File: src/rtl/lsu_if.sv
// Bundle between the execute stage, the data memory port and the writeback port of the lsu.
// The slave modport is the lsu's view of the bundle; the master modport is the view of whatever drives it.
interface lsu_if;
    logic        in_valid;
    logic        in_ready;
    logic        is_load;
    logic        is_store;
    logic [2:0]  funct3;
    logic [31:0] addr;
    logic [31:0] wdata;
    logic [4:0]  rd;
    logic        mem_req;
    logic        mem_we;
    logic [31:0] mem_addr;
    logic [31:0] mem_wdata;
    logic [3:0]  mem_wstrb;
    logic        mem_ack;
    logic [31:0] mem_rdata;
    logic        wb_valid;
    logic [4:0]  wb_rd;
    logic [31:0] wb_data;
    logic        misaligned;

    modport slave (
        input  in_valid, is_load, is_store, funct3, addr, wdata, rd, mem_ack, mem_rdata,
        output in_ready, mem_req, mem_we, mem_addr, mem_wdata, mem_wstrb,
        output wb_valid, wb_rd, wb_data, misaligned
    );

    modport master (
        output in_valid, is_load, is_store, funct3, addr, wdata, rd, mem_ack, mem_rdata,
        input  in_ready, mem_req, mem_we, mem_addr, mem_wdata, mem_wstrb,
        input  wb_valid, wb_rd, wb_data, misaligned
    );
endinterface

File: src/rtl/lsu.sv
// RV32I load/store unit: one outstanding memory op, IDLE -> REQ -> (RESP) -> IDLE.
// LSU_MISALIGN_TRAP_EN: misaligned ops raise a one-cycle misaligned pulse instead of being force-aligned.
module lsu (
    input  logic  clk,
    input  logic  rst,
    lsu_if.slave  io_bus
);
    typedef enum logic [1:0] {StIdle, StReq, StResp} state_e;

    state_e      r_state, w_state_next;
    logic        r_we;
    logic [31:0] r_addr, r_wdata, r_wb_data;
    logic [3:0]  r_wstrb;
    logic [4:0]  r_rd;
    logic [2:0]  r_funct3;
    logic [1:0]  r_lane;

    logic        w_accept, w_f3_ok, w_legal, w_misal, w_issue, w_trap;
    logic [31:0] w_align_addr, w_st_wdata, w_ld_data;
    logic [3:0]  w_st_wstrb;
    logic [7:0]  w_byte;
    logic [15:0] w_half;

    // Decode and store-data formatting for the op offered in IDLE.
    always_comb begin
        w_accept = io_bus.in_valid && (r_state == StIdle);
        w_f3_ok  = io_bus.is_load ? (io_bus.funct3 inside {3'b000, 3'b001, 3'b010, 3'b100, 3'b101})
                                  : (io_bus.funct3 inside {3'b000, 3'b001, 3'b010});
        w_legal  = (io_bus.is_load ^ io_bus.is_store) && w_f3_ok;
        w_misal  = ((io_bus.funct3[1:0] == 2'b01) && io_bus.addr[0]) ||
                   ((io_bus.funct3[1:0] == 2'b10) && (io_bus.addr[1:0] != 2'b00));
        case (io_bus.funct3[1:0])
            2'b01:   w_align_addr = {io_bus.addr[31:1], 1'b0};
            2'b10:   w_align_addr = {io_bus.addr[31:2], 2'b00};
            default: w_align_addr = io_bus.addr;
        endcase
        case (io_bus.funct3[1:0])
            2'b00: begin
                w_st_wdata = {4{io_bus.wdata[7:0]}};
                w_st_wstrb = 4'b0001 << w_align_addr[1:0];
            end
            2'b01: begin
                w_st_wdata = {2{io_bus.wdata[15:0]}};
                w_st_wstrb = 4'b0011 << w_align_addr[1:0];
            end
            default: begin
                w_st_wdata = io_bus.wdata;
                w_st_wstrb = 4'b1111;
            end
        endcase
`ifdef LSU_MISALIGN_TRAP_EN
        w_issue = w_accept && w_legal && !w_misal;
        w_trap  = w_accept && w_legal && w_misal;
`else
        w_issue = w_accept && w_legal;
        w_trap  = 1'b0;
`endif
    end

    // Load lane extraction from the returning word.
    always_comb begin
        w_byte = io_bus.mem_rdata[8*r_lane +: 8];
        w_half = r_lane[1] ? io_bus.mem_rdata[31:16] : io_bus.mem_rdata[15:0];
        case (r_funct3)
            3'b000:  w_ld_data = {{24{w_byte[7]}}, w_byte};
            3'b100:  w_ld_data = {24'b0, w_byte};
            3'b001:  w_ld_data = {{16{w_half[15]}}, w_half};
            3'b101:  w_ld_data = {16'b0, w_half};
            default: w_ld_data = io_bus.mem_rdata;
        endcase
    end

    always_comb begin
        w_state_next = r_state;
        case (r_state)
            StIdle:  if (w_issue) w_state_next = StReq;
            StReq:   if (io_bus.mem_ack) w_state_next = r_we ? StIdle : StResp;
            StResp:  w_state_next = StIdle;
            default: w_state_next = StIdle;
        endcase
    end

    always_ff @(posedge clk) begin
        if (rst) begin
            r_state   <= StIdle;
            r_we      <= 1'b0;
            r_addr    <= '0;
            r_wdata   <= '0;
            r_wstrb   <= '0;
            r_rd      <= '0;
            r_funct3  <= '0;
            r_lane    <= '0;
            r_wb_data <= '0;
        end else begin
            r_state <= w_state_next;
            if (w_issue) begin
                r_we     <= io_bus.is_store;
                r_addr   <= {w_align_addr[31:2], 2'b00};
                r_wdata  <= io_bus.is_store ? w_st_wdata : 32'b0;
                r_wstrb  <= io_bus.is_store ? w_st_wstrb : 4'b0000;
                r_rd     <= io_bus.rd;
                r_funct3 <= io_bus.funct3;
                r_lane   <= w_align_addr[1:0];
            end
            if ((r_state == StReq) && io_bus.mem_ack && !r_we) r_wb_data <= w_ld_data;
        end
    end

`ifdef LSU_MISALIGN_TRAP_EN
    logic r_misaligned;
    always_ff @(posedge clk) begin
        if (rst) r_misaligned <= 1'b0;
        else     r_misaligned <= w_trap;
    end
    assign io_bus.misaligned = r_misaligned;
`else
    assign io_bus.misaligned = w_trap;
`endif

    // Bus outputs are zeroed outside their owning state so reset/idle values are clean.
    assign io_bus.in_ready  = (r_state == StIdle);
    assign io_bus.mem_req   = (r_state == StReq);
    assign io_bus.mem_we    = (r_state == StReq) && r_we;
    assign io_bus.mem_addr  = (r_state == StReq) ? r_addr : 32'b0;
    assign io_bus.mem_wdata = (r_state == StReq) ? r_wdata : 32'b0;
    assign io_bus.mem_wstrb = (r_state == StReq) ? r_wstrb : 4'b0000;
    assign io_bus.wb_valid  = (r_state == StResp) && (r_rd != 5'd0);
    assign io_bus.wb_rd     = (r_state == StResp) ? r_rd : 5'd0;
    assign io_bus.wb_data   = (r_state == StResp) ? r_wb_data : 32'b0;
endmodule
File: src/flat_wrapper.sv
// flat-port wrapper written by rule: the top's interface ports become plain ports
module lsu_flat 
  (clk, rst, io_bus_in_valid, io_bus_is_load, io_bus_is_store, io_bus_funct3, io_bus_addr, io_bus_wdata, io_bus_rd, io_bus_mem_ack, io_bus_mem_rdata, io_bus_in_ready, io_bus_mem_req, io_bus_mem_we, io_bus_mem_addr, io_bus_mem_wdata, io_bus_mem_wstrb, io_bus_wb_valid, io_bus_wb_rd, io_bus_wb_data, io_bus_misaligned);
  lsu_if io_bus_i ();
  input  logic clk;
  input  logic rst;
  input wire logic [$bits(io_bus_i.in_valid)-1:0] io_bus_in_valid;
  input wire logic [$bits(io_bus_i.is_load)-1:0] io_bus_is_load;
  input wire logic [$bits(io_bus_i.is_store)-1:0] io_bus_is_store;
  input wire logic [$bits(io_bus_i.funct3)-1:0] io_bus_funct3;
  input wire logic [$bits(io_bus_i.addr)-1:0] io_bus_addr;
  input wire logic [$bits(io_bus_i.wdata)-1:0] io_bus_wdata;
  input wire logic [$bits(io_bus_i.rd)-1:0] io_bus_rd;
  input wire logic [$bits(io_bus_i.mem_ack)-1:0] io_bus_mem_ack;
  input wire logic [$bits(io_bus_i.mem_rdata)-1:0] io_bus_mem_rdata;
  output wire logic [$bits(io_bus_i.in_ready)-1:0] io_bus_in_ready;
  output wire logic [$bits(io_bus_i.mem_req)-1:0] io_bus_mem_req;
  output wire logic [$bits(io_bus_i.mem_we)-1:0] io_bus_mem_we;
  output wire logic [$bits(io_bus_i.mem_addr)-1:0] io_bus_mem_addr;
  output wire logic [$bits(io_bus_i.mem_wdata)-1:0] io_bus_mem_wdata;
  output wire logic [$bits(io_bus_i.mem_wstrb)-1:0] io_bus_mem_wstrb;
  output wire logic [$bits(io_bus_i.wb_valid)-1:0] io_bus_wb_valid;
  output wire logic [$bits(io_bus_i.wb_rd)-1:0] io_bus_wb_rd;
  output wire logic [$bits(io_bus_i.wb_data)-1:0] io_bus_wb_data;
  output wire logic [$bits(io_bus_i.misaligned)-1:0] io_bus_misaligned;
  assign io_bus_i.in_valid = io_bus_in_valid;
  assign io_bus_i.is_load = io_bus_is_load;
  assign io_bus_i.is_store = io_bus_is_store;
  assign io_bus_i.funct3 = io_bus_funct3;
  assign io_bus_i.addr = io_bus_addr;
  assign io_bus_i.wdata = io_bus_wdata;
  assign io_bus_i.rd = io_bus_rd;
  assign io_bus_i.mem_ack = io_bus_mem_ack;
  assign io_bus_i.mem_rdata = io_bus_mem_rdata;
  assign io_bus_in_ready = io_bus_i.in_ready;
  assign io_bus_mem_req = io_bus_i.mem_req;
  assign io_bus_mem_we = io_bus_i.mem_we;
  assign io_bus_mem_addr = io_bus_i.mem_addr;
  assign io_bus_mem_wdata = io_bus_i.mem_wdata;
  assign io_bus_mem_wstrb = io_bus_i.mem_wstrb;
  assign io_bus_wb_valid = io_bus_i.wb_valid;
  assign io_bus_wb_rd = io_bus_i.wb_rd;
  assign io_bus_wb_data = io_bus_i.wb_data;
  assign io_bus_misaligned = io_bus_i.misaligned;
  lsu u_core (.clk(clk), .rst(rst), .io_bus(io_bus_i));
endmodule
File: config.mk
export PLATFORM = asap7
export DESIGN_NAME = lsu_flat
export DESIGN_NICKNAME = d
export VERILOG_FILES = /design/src/rtl/lsu_if.sv /design/src/rtl/lsu.sv /design/src/flat_wrapper.sv
export SDC_FILE = /design/constraint.sdc
export NUM_CORES = 1
export LEC_CHECK = 0
export BUFFER_PORTS_ARGS = -buffer_cell BUFx3_ASAP7_75t_R
export CAP_MARGIN = 40
export CORE_MARGIN = 1.5
export CORE_UTILIZATION = 46
export CORNER = WC
export CTS_BUF_LIST = BUFx4_ASAP7_75t_R BUFx8_ASAP7_75t_R
export CTS_CLUSTER_DIAMETER = 8
export DETAILED_ROUTE_END_ITERATION = 10
export GPL_ROUTABILITY_DRIVEN = 0
export PLACE_DENSITY = 0.73
export RECOVER_POWER = 50
export SLEW_MARGIN = 20
export SYNTH_ARGS = -nofsm -noshare
export SYNTH_HDL_FRONTEND = slang
export SYNTH_SLANG_ARGS = --single-unit
File: constraint.sdc
# times in ps, capacitances in fF
create_clock -name clk -period 620 [get_ports clk]
set_input_delay 62 -clock clk [delete_from_list [all_inputs] [get_ports clk]]
set_output_delay 62 -clock clk [all_outputs]
set_load 5 [all_outputs]
==> results of run 1 <==
==> layout by cell type (no fill, tap or decap), types with 12 or more instances in the layout <==
cell type  instances
BUFx3            217
AND2x2            23
INVx1             40
NAND2x1           90
OA21x2            21
NOR2x1            95
BUFx2             71
OA211x2           83
AND3x1            17
OAI22x1           24
AO32x1            12
DFFHQNx1         111
AO21x1            53
==> repair_timing <==
action | in CTS | in global routing
setup buffers | 0 | 0
endpoints found under the hold margin | 46 | 11
hold buffers | 45 | 11
==> critical path: cells and delay by family, from the launching register on <==
family / cells / cell delay [ps]
buf+inv: 3 / 187
flops: 1 / 110
simple gates: 2 / 110
==> stage by stage <==
step           setup slack, ps  hold slack (ps)  instance area [µm²]
2_1_floorplan              202             57.3                 93.1
3_3_place_gp               160             77.0                  105
3_5_place_dp               153             77.7                  105
4_1_cts                   38.1           0.0830                  110
5_1_grt                   8.12            0.108                  110
6_report                  29.2             7.55                  110
==> per-layer routing <==
metal  vias to the layer above  share of wire, %
M1                        2822                 -
M2                        3715                37
M3                         464                45
M4                         149                11
M5                           2               7.3
M6                           0                 0
M7                           -                 0
==> cell usage after synthesis (all sizes together) (10+ instances only) <==
| cell | count | area share (%) |
|---|---|---|
| AND2 | 23 | 2.2 |
| AND3 | 17 | 1.6 |
| AO21 | 53 | 5.0 |
| AO221 | 10 | 1.6 |
| AO32 | 12 | 1.5 |
| BUF | 143 | 13 |
| DFFHQN | 111 | 35 |
| INV | 42 | 2.0 |
| NAND2 | 91 | 8.6 |
| NOR2 | 95 | 8.9 |
| OA21 | 21 | 2.3 |
| OA211 | 83 | 10 |
| OAI22 | 24 | 3.8 |
==> registers in the layout (all words and copies together), names as in the netlist <==
name	flops
u_core.r_addr	30
u_core.r_we	1
u_core.r_wdata	32
u_core.r_wb_data	32
u_core.r_wstrb	4
u_core.r_rd	5
u_core.r_state	2
u_core.r_lane	2
u_core.r_funct3	3
==> path summary, 6_finish.rpt <==
path | startpoint | end | slack [ps]
setup / recovery | u_core.r_state[1] | io_bus_mem_addr[6] | 29
hold / removal | io_bus_wdata[18] | u_core.r_wdata[18] | 8
setup reg to reg | u_core.r_state[1] | u_core.r_wb_data[10] | 82
hold reg to reg | u_core.r_we | u_core.r_we | 78
==> cell type report <==
cell class	count	share of cell area (%)
inverters	42	1.69
clock inverters	5	0.462
flip-flops and latches	111	29.3
repair buffers	289	22.0
multi-input cells	456	42.6
clock buffers	11	1.08
tie cells	3	0.119
well taps	104	2.75
==> power groups by stage <==
| stage | clock [mW] | sequential [mW] | combinational [mW] |
|---|---|---|---|
| CTS | 0.0910 | 0.183 | 0.0758 |
| finish | 0.0892 | 0.183 | 0.0774 |
| global route | 0.0953 | 0.184 | 0.0811 |
| detailed placement | 0 | 0.191 | 0.0715 |
| global placement | 0 | 0.191 | 0.0711 |
| floorplan | 0 | 0.190 | 0.0596 |
==> kinds of logic after synthesis <==
logic type	share of synthesized area, %
AND/OR/NAND/NOR	22.3
AO/OA/AOI/OAI	28.2
buffers and inverters	14.6
flip-flops	34.8
other	0.0470
==> flow_metrics.py, run 1 <==
metrics = {
    "outcome": {
        "status": "finished with violations",
        "violations": "max-slew violations",
    },
    "floorplan": {
        "row_count": 52,
        "die_w_um": 17.2,
        "initial_utilization_pct": 46.6,
        "die_area_um2": 296,
        "die_height_um": 17.2,
        "ios": 220,
        "core-area_um2": 199,
    },
    "global_route": {
        "top_usage_layer": "M2",
        "grt_util_m4_pct": 3.76,
        "grt_use_m2_pct": 19.5,
        "grt_util_m3_pct": 16.2,
        "overflow": 0,
        "track_usage_pct": 8.89,
        "grt_max_degree": 71,
        "grt_pass1_wl_um": 3460,
        "grt_pass1_vias": 6672,
    },
    "critical_path": {
        "critPathSlowestCell": "DFFHQNx1",
        "path_class": "reg -> out",
        "cp.arrival_ps": 529,
        "crit_path_max_fanout": 31,
        "critPathLaunchType": "flip-flop",
        "path_cells": "BUFx2 -> NAND2x1 -> BUFx6f -> NOR2x1 -> BUFx3",
        "slowest_delay_ps": 110,
        "required_ps": 558,
        "endpoint_kind": "primary output",
        "rr_worst_depth": 5,
    },
    "route": {
        "drt-m2-wl_um": 842,
        "wl_m4_um": 238,
        "ant_nets": 0,
        "wl_per_cell_um": 2.20,
        "routed-via-count": 7152,
        "via_per_inst": 7.00,
        "drt-pass1-iter-count": 4,
        "drt-initial-drc-count": 185,
        "totalWireLength_um": 2250,
        "wl_m3_um": 1000,
        "drc": 0,
    },
    "clock_network": {
        "cts_tree": "done",
        "cts_buffer_depth": 2,
        "root_buffer": "BUFx4",
        "cts_num_sinks": 111,
        "clk_latency_ps": 100,
        "htree_levels": 3,
        "post_cts_resized": 0,
        "clkTransAtPathRegs_ps": 48,
        "cts_inserted_buffers": 9,
    },
    "synth": {
        "syn_avg_cell_area_um2": 0.124,
        "syn_inst": 753,
        "netlist_area_um2": 93.0,
        "synthArstFlopShare_pct": 0,
        "ys_types": 29,
        "seq_area_frac_synth_pct": 34.8,
        "ys_warn_count": 1,
        "synth_seq_cells": 111,
        "synth-main-ff-cell": "DFFHQNx1",
    },
    "sta": {
        "hold_viol_final": 0,
        "finalClockSkew_ps": 8.55,
        "tightest_slew_ps": 444,
        "max_freq_mhz": 1690,
        "period_share_pct": 95.3,
        "max_slew_margin_pct": -38.6,
        "setup_viol": 0,
        "report.final.slew_viol_count": 106,
        "tns_ps": 0,
        "min_period_ps": 591,
        "rsz0062_at_grt": "no",
    },
    "cells_and_area": {
        "fillers": 1034,
        "nNetsFinal": 1022,
        "final_cells": 1021,
        "drive_gt1_share_pct": 49.3,
        "multi_input_area_um2": 47.0,
        "area_growth_pct": 18.7,
        "regArea_um2": 32.4,
        "n_antenna_cell": 0,
        "fin_util_pct": 55.4,
    },
    "placed_design": {
        "dp_hpwl_um": 1630,
        "place_inst": 949,
        "io_buffer_count": 216,
    },
    "hold_path": {
        "whs_path_depth": 4,
        "hold_class": "in -> reg",
    },
    "job": {
        "max_cap_violations": 0,
    },
    "power_and_ir_drop": {
        "pwr-share-comb_pct": 22.1,
        "power_switching_uw": 99.4,
        "total_power_uw": 350,
        "total_leakage_power_nw": 1530,
        "vdd_ir_drop_max_mv": 1.04,
        "p_int_uw": 249,
        "switching_share_pct": 28.4,
        "seqPwrFrac_pct": 52.4,
        "p_per_area_nw_per_um2": 3170,
        "clockPowerShare_pct": 25.5,
    },
}
(Power assumes the default switching activity.)
==> inputs of run 2 (changes only) <==
Settings changed: CORE_MARGIN 1.5 to 0.75, SLEW_MARGIN 20 to not set.
==> run 2 against run 1 <==
The run still ends with max-slew violations unresolved. Via count up 0.77%. Clock skew down 1.2 ps. Worst setup slack better by 2.7 ps. Non-clock buffer count down 3. Sequential share of layout area about the same. Largest cell class unchanged. Largest power group unchanged.
==> flow_metrics.py, run 2 (same netlist as run 1, synthesis figures left out) <==
metrics = {
    "outcome": {
        "status": "finished with violations",
        "violations": "max-slew violations",
    },
    "critical_path": {
        "crit_family": "buffers and inverters",
        "cp-startpoint": "u_core.r_state[0]",
        "rr_worst_depth": 4,
        "slowest_delay_ps": 210,
        "required_ps": 695,
        "crit_buf_inv": 1,
        "critPathLaunchType": "flip-flop",
        "critPathSlowestCell": "BUFx2",
        "r2r_slack_ps": 32,
        "critPathCapture": "u_core.r_addr[4]",
        "cp.arrival_ps": 663,
        "worst_r2r_startpoint": "u_core.r_state[0]",
        "endpoint_kind": "flip-flop",
        "path_cells": "NAND3x1 -> OR4x1 -> BUFx2 -> OA211x2",
        "path_class": "reg -> reg",
        "crit_cells": 4,
        "r2r-end": "u_core.r_addr[4]",
        "crit_path_max_fanout": 74,
    },
    "sta": {
        "period_share_pct": 94.8,
        "tightest_slew_ps": 490,
        "tns_ps": 0,
        "finalClockSkew_ps": 7.38,
        "max_slew_margin_pct": -53.1,
        "max_freq_mhz": 1700,
        "hold_viol_final": 0,
        "min_period_ps": 588,
        "setup_viol": 0,
        "rsz0062_at_grt": "no",
        "report.final.slew_viol_count": 141,
        "holdWs_ps": 4.63,
    },
    "placed_design": {
        "io_buffer_count": 216,
        "dp_hpwl_um": 1460,
        "place_area_um2": 105,
    },
    "power_and_ir_drop": {
        "total_leakage_power_nw": 1530,
        "total_power_uw": 348,
        "vdd_ir_drop_max_mv": 1.23,
        "p_per_area_nw_per_um2": 3150,
    },
    "clock_network": {
        "htree_levels": 3,
        "clk_latency_ps": 99,
        "clkTransAtPathRegs_ps": 51,
        "cts_num_sinks": 111,
        "cts_tree": "done",
        "root_buffer": "BUFx4",
        "cts_buffer_depth": 2,
        "cts_inserted_buffers": 9,
    },
    "floorplan": {
        "initial_utilization_pct": 46.6,
        "die_area_um2": 247,
        "ios": 220,
        "row_count": 52,
        "die_height_um": 15.7,
        "die_w_um": 15.7,
        "core-area_um2": 199,
    },
    "cells_and_area": {
        "layout_common_cells": "216 x BUFx3, 111 x DFFHQNx1, 95 x NOR2x1",
        "fin_area_um2": 110,
        "drive_gt1_share_pct": 49.0,
        "multi_input_area_um2": 47.0,
        "area_growth_pct": 18.7,
        "reg_top3": "u_core.r_wb_data (32), u_core.r_wdata (32), u_core.r_addr (30)",
        "fillers": 1037,
        "regArea_um2": 32.4,
        "final_common_cell": "BUFx3",
        "fin_util_pct": 55.4,
        "n_antenna_cell": 0,
        "nNetsFinal": 1019,
    },
    "route": {
        "via_per_inst": 7.08,
        "drc": 0,
        "routed-via-count": 7207,
        "wl_per_cell_um": 2.02,
        "totalWireLength_um": 2060,
        "drt-initial-drc-count": 261,
        "ant_nets": 0,
        "drt-pass1-iter-count": 4,
    },
    "global_route": {
        "grt_pass1_vias": 6658,
        "grt_max_degree": 75,
        "overflow": 0,
        "track_usage_pct": 9.89,
        "grt_pass1_wl_um": 3150,
    },
    "hold_path": {
        "worst_hold_startpoint": "io_bus_wdata[22]",
        "hold_class": "in -> reg",
    },
    "job": {
        "max_cap_violations": 0,
    },
}
[run 2: cell count changes in the layout (fill, tap and decap cells not counted), sizes merged]
cell,before,now
BUF,300,297
CKINVDC,0,1
INV,47,46
[run 2: stage by stage]
stage          instances  setup slack [ps]
2_1_floorplan        755               202
3_3_place_gp         947               138
3_5_place_dp         947               133
4_1_cts              993              27.2
5_1_grt             1018              15.2
6_report            1018              32.0
[run 2: layer usage]
| metal | up-vias | wire length, µm | GRT usage, % |
|---|---|---|---|
| M1 | 2816 | - | - |
| M2 | 3737 | 759 | 22.7 |
| M3 | 506 | 930 | 17.8 |
| M4 | 148 | 218 | 3.04 |
| M5 | 0 | 146 | 5.18 |
| M6 | 0 | 0 | 0 |
| M7 | - | 0 | 0 |
[run 2: tightest hold or removal path, cell delays in order]
cell	delay, ps
BUFx3	21
NAND2x1	12
OA21x2	26
OAI22x1	12
[run 2: how the worst min path moves through the flow]
| stage | depth (start not counted) | slack (ps) | to |
|---|---|---|---|
| 3_3_place_gp | 1 | 78 | u_core.r_we |
| 3_5_place_dp | 1 | 78 | u_core.r_we |
| 6_report | 4 | 5 | u_core.r_wdata[22] |
| 4_1_cts | 4 | 0.2 | u_core.r_wdata[30] |
| 5_1_grt | 4 | 0.5 | u_core.r_wdata[29] |
| 2_1_floorplan | 1 | 57 | u_core.r_state[1] |
[run 2: timing repair]
action | in CTS | in global routing
resized for setup | 0 | 1
hold buffers | 30 | 25
hold endpoints to repair | 30 | 25
setup endpoints to repair | 0 | 7
setup buffers | 0 | 0
[run 2: layout make-up]
class / instances / share of cell area [%]
multi-input combinational: 456 / 42.6
sequential: 111 / 29.3
timing repair buffer: 286 / 21.9
tap: 104 / 2.75
inverter: 42 / 1.69
clock buffer: 11 / 1.02
clock inverter: 5 / 0.647
tie: 3 / 0.119
[run 2: power by group]
group | switching (mW) | internal, mW | total, mW
clock | 0.0577 | 0.0294 | 0.0872
combinational | 0.0355 | 0.0410 | 0.0777
sequential | 0.00620 | 0.177 | 0.183
total | 0.0993 | 0.247 | 0.348
==> inputs of run 3 (changes only) <==
Settings changed: CELL_PAD_IN_SITES_DETAIL_PLACEMENT set to 0, CELL_PAD_IN_SITES_GLOBAL_PLACEMENT set to 1, CORE_UTILIZATION 46 to 44, PLACE_DENSITY 0.73 to not set, PLACE_DENSITY_LB_ADDON set to 0.1.
==> run 3 against run 2 <==
Wire length grew 7.5%. Register-to-register slack gained 65 ps. Total power shrank 0.69%. Cell count shrank 0.59%. Die area grew 4.1%. Sequential power is essentially flat. Sequential cell count is the same. Count of clock-buffer cells in the layout grew 1. The flow still finishes with violations (max-slew violations). Largest cell class unchanged. Critical endpoint is now io_bus_mem_wdata[26].
==> flow_metrics.py, run 3 (same netlist as run 1, synthesis figures left out) <==
metrics = {
    "critical_path": {
        "r2r-end": "u_core.r_addr[20]",
        "endpoint_kind": "primary output",
        "rr_worst_depth": 4,
        "critPathLaunchType": "flip-flop",
        "path_class": "reg -> out",
        "r2r_slack_ps": 97,
        "required_ps": 558,
        "worst_r2r_startpoint": "u_core.r_state[1]",
        "cp.arrival_ps": 518,
        "crit_path_max_fanout": 35,
    },
    "route": {
        "ant_nets": 0,
        "routed-via-count": 7226,
        "wl_per_cell_um": 2.18,
        "via_per_inst": 7.14,
        "drt-pass1-iter-count": 4,
        "drt-m2-wl_um": 841,
        "wl_m4_um": 215,
        "wl_m3_um": 1040,
        "drt-initial-drc-count": 189,
        "totalWireLength_um": 2210,
        "drc": 0,
    },
    "global_route": {
        "grt_max_degree": 56,
        "track_usage_pct": 10.2,
        "overflow": 0,
        "grt_pass1_vias": 6851,
        "grt_pass1_wl_um": 3410,
    },
    "clock_network": {
        "htree_levels": 3,
        "cts_setup_buffers": 0,
        "clkTransAtPathRegs_ps": 50,
        "cts_inserted_buffers": 9,
        "root_buffer": "BUFx4",
        "cts_tree": "done",
        "cts_buffer_depth": 2,
        "clk_latency_ps": 97,
        "cts_num_sinks": 111,
    },
    "cells_and_area": {
        "drive_gt1_share_pct": 48.7,
        "area_growth_pct": 18.0,
        "final_common_cell": "BUFx3",
        "fin_area_um2": 110,
        "final_cells": 1012,
        "layout_common_cells": "217 x BUFx3, 111 x DFFHQNx1, 95 x NOR2x1",
        "n_antenna_cell": 0,
        "nNetsFinal": 1011,
        "reg_top3": "u_core.r_wb_data (32), u_core.r_wdata (32), u_core.r_addr (30)",
        "fin_util_pct": 52.8,
    },
    "floorplan": {
        "die_w_um": 16.0,
        "row_count": 53,
        "die_height_um": 16.0,
        "die_area_um2": 257,
        "ios": 220,
        "core-area_um2": 208,
        "initial_utilization_pct": 44.7,
    },
    "sta": {
        "min_period_ps": 580,
        "tightest_slew_ps": 347,
        "rsz0062_at_grt": "no",
        "hold_viol_final": 0,
        "tns_ps": 0,
        "holdWs_ps": 6.60,
        "fin_ws_ps": 40.4,
        "max_freq_mhz": 1730,
        "period_share_pct": 93.5,
        "setup_viol": 0,
        "max_slew_margin_pct": -8.53,
        "report.final.slew_viol_count": 56,
        "finalClockSkew_ps": 7.48,
    },
    "job": {
        "max_cap_violations": 0,
    },
    "outcome": {
        "status": "finished with violations",
        "violations": "max-slew violations",
    },
    "hold_path": {
        "whs_path_depth": 4,
        "worst_hold_startpoint": "io_bus_wdata[31]",
        "min_to": "u_core.r_wdata[31]",
        "hold_class": "in -> reg",
    },
    "placed_design": {
        "place_area_um2": 105,
        "io_buffer_count": 216,
        "dp_slack_ps": 151,
        "dp_hpwl_um": 1600,
        "place_inst": 952,
    },
    "power_and_ir_drop": {
        "p_per_area_nw_per_um2": 3150,
        "vdd_ir_drop_max_mv": 1.36,
        "total_leakage_power_nw": 1520,
        "total_power_uw": 346,
    },
}
## run 3: per-layer routing
metal / share of wire (%) / GRT usage (%) / vias to the layer above
M3: 47 / 20.0 / 474
M1: - / - / 2800
M5: 5.0 / 3.47 / 0
M6: 0 / 0 / 0
M7: 0 / 0 / -
M4: 9.7 / 4.30 / 136
M2: 38 / 21.8 / 3816
## run 3: worst max path at each step
stage	slack, ps	endpoint	start	depth (start not counted)
floorplan	202	io_bus_mem_addr[10]	u_core.r_state[0]	4
global placement	157	u_core.r_wb_data[21]	u_core.r_state[1]	5
detailed placement	151	u_core.r_wb_data[21]	u_core.r_state[1]	5
CTS	46	io_bus_mem_wdata[26]	u_core.r_state[0]	5
global route	15	io_bus_mem_wdata[26]	u_core.r_state[0]	5
finish	40	io_bus_mem_wdata[26]	u_core.r_state[0]	5
## run 3: final cells by class
cell class | instances | area [µm²]
fill | 1124 | 98.1
multi-input combinational | 456 | 47.0
sequential | 111 | 32.4
timing repair buffer | 278 | 23.4
tap | 106 | 3.09
inverter | 42 | 1.90
clock buffer | 12 | 1.22
clock inverter | 4 | 0.569
tie | 3 | 0.131
## run 3: timing repair
action,4_1_cts,5_1_grt
hold buffers,17,27
hold endpoints to repair,18,27
resized for setup,0,0
## run 3: worst max-delay path, stage by stage, from the launching register on
cell	delay (ps)
DFFHQNx1	119
INVx1	36
NAND2x1	32
BUFx3	107
NOR2x1	53
BUFx3	49
## run 3: power by group
group	total [mW]	switching, mW	internal, mW
clock	0.0862	0.0559	0.0303
sequential	0.183	0.00620	0.177
combinational	0.0762	0.0358	0.0392
